### src/rtl/calc_controller.sv
// Sequencing controller for the signed 3-bit add/sub calculator: collects operands A and B plus an
// operation under enter, drives the add_sub datapath, and captures its result. Optional macro: CALC_CHAIN_EN.
module calc_controller #(
    parameter int CNT_W = 8
) (
    input  logic             clk,
    input  logic             rst,
    input  logic [2:0]       sw_val,
    input  logic             sw_op,
    input  logic             btn_enter,
    input  logic             btn_clear,
    output logic [2:0]       dp_a,
    output logic [2:0]       dp_b,
    output logic             dp_m,
    input  logic [3:0]       dp_result,
    output logic [3:0]       res_q,
    output logic             res_valid,
    output logic             busy,
    output logic [1:0]       state_o,
    output logic [CNT_W-1:0] op_cnt,
    output logic             chain_err
);

    typedef enum logic [1:0] {
        S_A    = 2'd0,
        S_B    = 2'd1,
        S_EXEC = 2'd2,
        S_SHOW = 2'd3
    } state_t;

    state_t state;
    state_t next_state;
    logic   btn_enter_q;
    logic   enter_rise;

    assign enter_rise = btn_enter & ~btn_enter_q;

`ifdef CALC_CHAIN_EN
    // A result can be fed back as operand A only if it fits the 3-bit signed range.
    logic chain_ok;
    assign chain_ok = (res_q[3] == res_q[2]);
`endif

    always_ff @(posedge clk) begin
        if (rst) begin
            state       <= S_A;
            btn_enter_q <= 1'b0;
        end else begin
            state       <= next_state;
            btn_enter_q <= btn_enter;
        end
    end

    always_comb begin
        next_state = state;
        if (btn_clear) begin
            next_state = S_A;
        end else begin
            case (state)
                S_A:    if (enter_rise) next_state = S_B;
                S_B:    if (enter_rise) next_state = S_EXEC;
                S_EXEC: next_state = S_SHOW;
                S_SHOW: begin
                    if (enter_rise) begin
`ifdef CALC_CHAIN_EN
                        next_state = chain_ok ? S_B : S_A;
`else
                        next_state = S_A;
`endif
                    end
                end
                default: next_state = S_A;
            endcase
        end
    end

    always_comb begin
        busy    = (state == S_EXEC);
        state_o = state;
    end

    // Datapath operand and result registers; dp_* only move when entering S_B/S_EXEC or on clear.
    always_ff @(posedge clk) begin
        if (rst || btn_clear) begin
            dp_a      <= '0;
            dp_b      <= '0;
            dp_m      <= 1'b0;
            res_q     <= '0;
            res_valid <= 1'b0;
            op_cnt    <= '0;
        end else begin
            case (state)
                S_A: begin
                    if (enter_rise) begin
                        dp_a      <= sw_val;
                        res_valid <= 1'b0;
                    end
                end
                S_B: begin
                    if (enter_rise) begin
                        dp_b <= sw_val;
                        dp_m <= sw_op;
                    end
                end
                S_EXEC: begin
                    res_q     <= dp_result;
                    res_valid <= 1'b1;
                    op_cnt    <= op_cnt + CNT_W'(1);
                end
                S_SHOW: begin
`ifdef CALC_CHAIN_EN
                    if (enter_rise && chain_ok) begin
                        dp_a      <= res_q[2:0];
                        res_valid <= 1'b0;
                    end
`endif
                end
                default: ;
            endcase
        end
    end

`ifdef CALC_CHAIN_EN
    always_ff @(posedge clk) begin
        if (rst || btn_clear) begin
            chain_err <= 1'b0;
        end else if (enter_rise && state == S_A) begin
            chain_err <= 1'b0;
        end else if (enter_rise && state == S_SHOW && !chain_ok) begin
            chain_err <= 1'b1;
        end
    end
`else
    assign chain_err = 1'b0;
`endif

endmodule

### config.mk
export PLATFORM = asap7
export DESIGN_NAME = calc_controller
export DESIGN_NICKNAME = d
export VERILOG_FILES = /design/src/rtl/calc_controller.sv
export SDC_FILE = /design/constraint.sdc
export NUM_CORES = 1
export LEC_CHECK = 0
export BUFFER_PORTS_ARGS = -buffer_cell BUFx2_ASAP7_75t_R
export CORE_UTILIZATION = 54
export CORNER = BC
export DETAILED_ROUTE_END_ITERATION = 10
export GPL_ROUTABILITY_DRIVEN = 0
export PLACE_DENSITY = 0.92
export SYNTH_ARGS = -nofsm -noshare
export SYNTH_HDL_FRONTEND = slang
export SYNTH_SLANG_ARGS = --single-unit
### constraint.sdc
# times in ps, capacitances in fF
create_clock -name clk -period 270 [get_ports clk]
set_input_delay 40.5 -clock clk [delete_from_list [all_inputs] [get_ports clk]]
set_output_delay 40.5 -clock clk [all_outputs]
set_load 3 [all_outputs]
==> results of run 1 <==
## worst reg2reg max path, delay by kind of cell (launching register included)
family | cells | stage delay (ps)
AO/OA/AOI/OAI | 1 | 18
flip-flops | 1 | 67
AND/OR/NAND/NOR | 2 | 68
buffers and inverters | 1 | 12
## cells in the mapped netlist
master     n  area, um2
OA21x2     4      0.408
AND3x1     3      0.262
OAI21x1    2      0.233
BUFx2      4      0.292
AND2x2     6      0.525
DFFHQNx1  23       6.71
OR3x4      1      0.131
INVx2      3      0.175
NOR2x1     2      0.175
XNOR2x2    2      0.321
OR2x2      6      0.525
AO21x2     1      0.102
TIELOx1    1     0.0437
NAND2x1    6      0.525
AO21x1     7      0.612
AND5x1     3      0.350
INVx1     22      0.962
OA211x2   13       1.52
OR5x1      1      0.117
OR4x1      1      0.102
BUFx3      1     0.0875
OR3x1      2      0.175
## routing by layer
layer | GRT usage [%] | vias to the layer above | share of wire, %
M3 | 12.2 | 70 | 47
M4 | 3.47 | 27 | 8.9
M1 | - | 435 | -
M5 | 3.89 | 0 | 7.4
M2 | 12.8 | 531 | 36
M7 | 0 | - | 0
M6 | 0 | 0 | 0
## cell type report
type | instances | share of cell area, %
clock buffers | 4 | 1.64
well taps | 36 | 5.90
tie cells | 1 | 0.246
repair buffers | 34 | 13.9
flip-flops and latches | 23 | 37.7
inverters | 25 | 6.39
multi-input cells | 60 | 34.2
## through the flow
step           hold slack (ps)  utilization (%)
2_1_floorplan             43.4                -
3_5_place_dp              48.8             70.9
5_1_grt                   16.4             72.1
3_3_place_gp              48.0             70.9
6_report                  18.2             72.1
4_1_cts                   18.2             72.1
## worst min-delay path by stage
stage,endpoint,slack [ps]
2_1_floorplan,btn_enter_q$_SDFF_PP0_,43
3_3_place_gp,op_cnt[3]$_SDFFE_PP0P_,48
3_5_place_dp,op_cnt[3]$_SDFFE_PP0P_,49
4_1_cts,btn_enter_q$_SDFF_PP0_,18
5_1_grt,btn_enter_q$_SDFF_PP0_,16
6_report,btn_enter_q$_SDFF_PP0_,18
## cells in the final DEF, fill, tap and decap left out, types with 3 or more instances in the layout
cell type	synthesis	layout
AND2x2	6	6
AND3x1	3	3
AND5x1	3	3
AO21x1	7	7
BUFx2	4	38
DFFHQNx1	23	23
INVx1	22	22
INVx2	3	3
NAND2x1	6	6
OA211x2	13	13
OA21x2	4	4
OR2x2	6	6
## flip-flops by register name, indices dropped and copies added (netlist names)
name         cells
btn_enter_q      1
dp_a             3
res_valid        1
state_o          2
op_cnt           8
res_q            4
dp_b             3
dp_m             1
## kinds of logic after synthesis
logic type | Yosys count
XOR/XNOR | 2
flip-flops | 23
AO/OA/AOI/OAI | 27
buffers and inverters | 30
AND/OR/NAND/NOR | 31
other | 1
## power groups by stage
stage / registers [mW] / clock network, mW / logic, mW
2_1_floorplan: 0.136 / 0 / 0.0140
3_3_place_gp: 0.137 / 0 / 0.0183
3_5_place_dp: 0.137 / 0 / 0.0187
4_1_cts: 0.132 / 0.0582 / 0.0187
5_1_grt: 0.132 / 0.0617 / 0.0196
6_report: 0.132 / 0.0574 / 0.0186
==> run summary, run 1 <==
Relative slew slack = 69.2%
Outcome = completed
Post-synthesis compound-gate area fraction = 20.0%
CP Depth = 3
Worst-path fanout max = 11
Sw Ratio = 23.6%
Share of layout cells above drive strength 1 = 50.3%
Syn_nets = 126
Hpwl dp = 205 um
Crit share post-route = 79.8%
Setup TNS = 0 ps
RSZ-0062 raised after global routing = no
Later-pin clock latency in the skew report = 35 ps
Largest delay share family, worst path = flip-flops
Largest family of logic cells by synthesized area = simple AND/OR/NAND/NOR gates
VDD IR max = 4.34 mV
DR WL/cell = 1.40 um
Total Wirelength = 257 um
Mean Syn Cell Area = 0.126 um2
DP Area = 17.5 um2
Placed insts = 179
Power Density = 11700 nW/um2
P_int = 159 uW
Clock slew at reported path FFs = 27 ps
Vias in the first global route = 1019
Hold_buf cts = 0
Wire length on M2 = 92 um
Design Area, Final = 17.8 um2
Port bufs = 34
Die Span X = 7.15 um
Logic pwr share = 9.0%
Max Freq = 4.64 GHz
N_diodes = 0
# H-tree levels = 1
Drt initial violations = 10
Design Power = 208 uW
FF+latch area = 6.71 um2
Adder-cell share of the synthesized area = 0%
IO Pins = 36
GRT Total Usage = 6.54%
Pre-Repair DR Iteration Count = 2
CTS tree = done
Crit start category = flop
Clock sinks = 23
Worst Slack Setup Final = 54.4 ps
Post-synthesis simple-gate area fraction = 20.1%
CP Launch Point = state_o[0]$_SDFFE_PP0P_
Clock share of power = 27.6%
Synth unique cells = 22
Net count, final = 160
Crit. End Element = output pin
Final Max Slew Viols = 0
First-pass GRT wire length = 425 um
DIE HEIGHT = 7.15 um
Pre-CTS setup slack = 86.9 ps
Number of buffer and inverter stages on the critical path = 2
Post-CTS Setup Inserts = 0
Grt ovf = 0
Total length of routed M4 wires = 23 um
XOR/XNOR Fraction of Synth Area = 2.24%
DRC violations left = 0
Multi-input logic area = 6.08 um2
Flop pwr share = 63.4%
Worst hold-check path type = in2reg
Hold Crit Depth = 2
Core area = 24.7 um2
M3 wire len = 122 um
Setup Crit Path Kind = reg2out
Max_cap viols = 0
Via count = 1063
Reg2Reg Depth = 4
Vias/cell = 5.81
# setup viols final = 0
Post-Syn Area = 14.3 um2
Critical path's largest stage delay = 65 ps
Initial Util = 58.2%
Max stage delay cell, worst path = DFFHQNx1
FILL cells = 140
Largest net degree at the start of global routing = 25
Antenna viol nets, final = 0
Row Count = 18
Die area = 51.2 um2
R2R Setup Slk = 107 ps
Cell Chain, Critical Path = NAND2x1 > INVx1 > BUFx2
Finished Layout Cells = 183
Seq/Total Area, Yosys = 46.7%
WP data arrival = 175 ps
Crit path to = busy
Final Hold Viols = 0
WP data required = 230 ps
R2R Path Start = state_o[0]$_SDFFE_PP0P_
YS warnings = 1
FF+latch count, synth = 23
CTS Root Cell = BUFx2
Reg-to-Reg End = op_cnt[7]$_SDFFE_PP0P_
Min Clock Period, post-route = 216 ps
Clock Skews = 2.56 ps
Slew @ Worst Pin = 98.6 ps
Max Root-Sink Buffers = 2
Post-CTS resize count = 0
Num CTS Buffers = 3
Area grow syn2layout = 24.0%
Sw Pwr = 49.1 uW
HP Start = btn_enter
Mapped Cells = 114
Leakage power = 11.6 nW
Power figures use the tool's default switching activity.
==> run 2, diff against run 1 <==
CORE_UTILIZATION = 50   (was 54)
PLACE_DENSITY = 0.87   (was 0.92)
clock period = 220 ps   (was 270 ps; I/O delays follow)
==> run summary, run 2 (synthesis gave the netlist of run 1 again) <==
CTS tree = done
WP data arrival = 174 ps (about the same)
Crit share post-route = 94.0%
Slew @ Worst Pin = 66.3 ps (-32.3 ps)
DP Area = 17.6 um2 (+0.83%)
Core Util, Final = 66.6% (-5.5 points)
Later-pin clock latency in the skew report = 36 ps (about the same)
Row Count = 19 (+1)
Drt initial violations = 27 (+17)
Grt ovf = 0 (unchanged)
Worst Slack Setup Final = 13.1 ps (-41.3 ps)
Vias in the first global route = 1060 (+4.0%)
Cell Chain, Critical Path = NAND2x1 > INVx1 > BUFx2
Post-CTS Setup Inserts = 0 (unchanged)
Worst-path fanout max = 11 (unchanged)
IO Pins = 36 (unchanged)
Hpwl dp = 201 um (-2.1%)
Post-CTS resize count = 0 (unchanged)
Final Max Slew Viols = 0 (unchanged)
GRT Total Usage = 6.55% (+0.0078 points)
Most frequent cells in the layout = BUFx2 (37), DFFHQNx1 (23), INVx1 (22)
Vias/cell = 5.65 (-2.8%)
Pre-Repair DR Iteration Count = 3 (+1)
Relative slew slack = 79.3% (+10 points)
VDD IR max = 6.01 mV (+38%)
Critical path's largest stage delay = 66 ps (about the same)
Design Area, Final = 18.1 um2 (+1.7%)
Clock slew at reported path FFs = 30 ps (+2 ps)
Antenna viol nets, final = 0 (unchanged)
N_diodes = 0 (unchanged)
Area grow syn2layout = 26.1%
RSZ-0062 raised after global routing = no
Total Wirelength = 267 um (+3.9%)
Setup TNS = 0 ps (unchanged)
Net count, final = 161 (+0.63%)
Port bufs = 34 (unchanged)
Max_cap viols = 0 (unchanged)
WP data required = 187 ps (-43 ps)
Die area = 54.1 um2 (+5.7%)
First-pass GRT wire length = 441 um (+3.8%)
Pre-CTS setup slack = 57.1 ps (-29.8 ps)
Crit. End Element = output pin
Clock Skews = 2.79 ps (+0.236 ps)
Min Clock Period, post-route = 207 ps
R2R Setup Slk = 59 ps (-48 ps)
DIE HEIGHT = 7.36 um (+2.8%)
Max Root-Sink Buffers = 2 (unchanged)
Worst hold-check path type = in2reg
DR WL/cell = 1.44 um (+2.2%)
Die Span X = 7.36 um (+2.8%)
Leakage power = 11.9 nW (+2.2%)
Hold_buf cts = 0 (unchanged)
Largest net degree at the start of global routing = 15 (-40%)
Power Density = 15700 nW/um2 (+35%)
Largest register FFs = 8 (unchanged)
Max Freq = 4.83 GHz
Share of layout cells above drive strength 1 = 50.7% (+0.34 points)
# H-tree levels = 1 (unchanged)
Via count = 1050 (-1.2%)
Commonest non-fill, non-tap cell in the layout = BUFx2
Outcome = completed
Max stage delay cell, worst path = DFFHQNx1
Core area = 27.1 um2 (+10%)
DRC violations left = 0 (unchanged)
# setup viols final = 0 (unchanged)
Reg with most FFs = op_cnt
Final Hold Viols = 0 (unchanged)
Initial Util = 52.8% (-5.3 points)
Top flop regs = op_cnt (8), res_q (4)
Num CTS Buffers = 3 (unchanged)
CTS Root Cell = BUFx2
Crit start category = flop
Setup Crit Path Kind = reg2out
Clock sinks = 23 (unchanged)
-- run 2: cell count changes in the layout (fill, tap and decap cells not counted), sizes merged --
| cell | change |
|---|---|
| BUF | +1 |
-- run 2: per-layer routing --
metal / up-vias / wire length [um] / GRT usage [%]
M7: - / 0 / 0
M2: 535 / 100 / 13.6
M1: 437 / - / -
M4: 21 / 30 / 4.19
M6: 0 / 0 / 0
M3: 57 / 118 / 11.9
M5: 0 / 17 / 2.72
-- run 2: per-stage QoR --
step                cells  hold slack, ps  total power, mW
floorplan             114            35.9            0.184
global placement      182            48.4            0.191
detailed placement    182            47.8            0.191
CTS                   186            10.3            0.285
global route          186            9.64            0.290
finish                186            9.89            0.285
-- run 2: critical path: cells and delay by family (launching register included) --
family / cells / cell delay, ps
flops: 1 / 66
simple gates: 1 / 37
buf+inv: 2 / 34
-- run 2: power breakdown --
| group | switching, mW | internal, mW |
|---|---|---|
| clock network | 0.0503 | 0.0496 |
| logic | 0.0119 | 0.0114 |
| registers | 0.00237 | 0.159 |
-- run 2: final cells by class --
type | count | area [um2]
sequential | 23 | 6.71
multi-input combinational | 60 | 6.08
tap | 38 | 1.11
inverter | 25 | 1.14
tie | 1 | 0.0437
timing repair buffer | 35 | 2.57
fill | 136 | 9.05
clock buffer | 4 | 0.452
-- run 2: final timing paths --
check / depth (start not counted) / from / endpoint
setup reg to reg: 4 / state_o[0]$_SDFFE_PP0P_ / op_cnt[7]$_SDFFE_PP0P_
hold reg to reg: 2 / op_cnt[3]$_SDFFE_PP0P_ / op_cnt[3]$_SDFFE_PP0P_
hold / removal: 2 / btn_enter / btn_enter_q$_SDFF_PP0_
setup / recovery: 3 / state_o[0]$_SDFFE_PP0P_ / busy
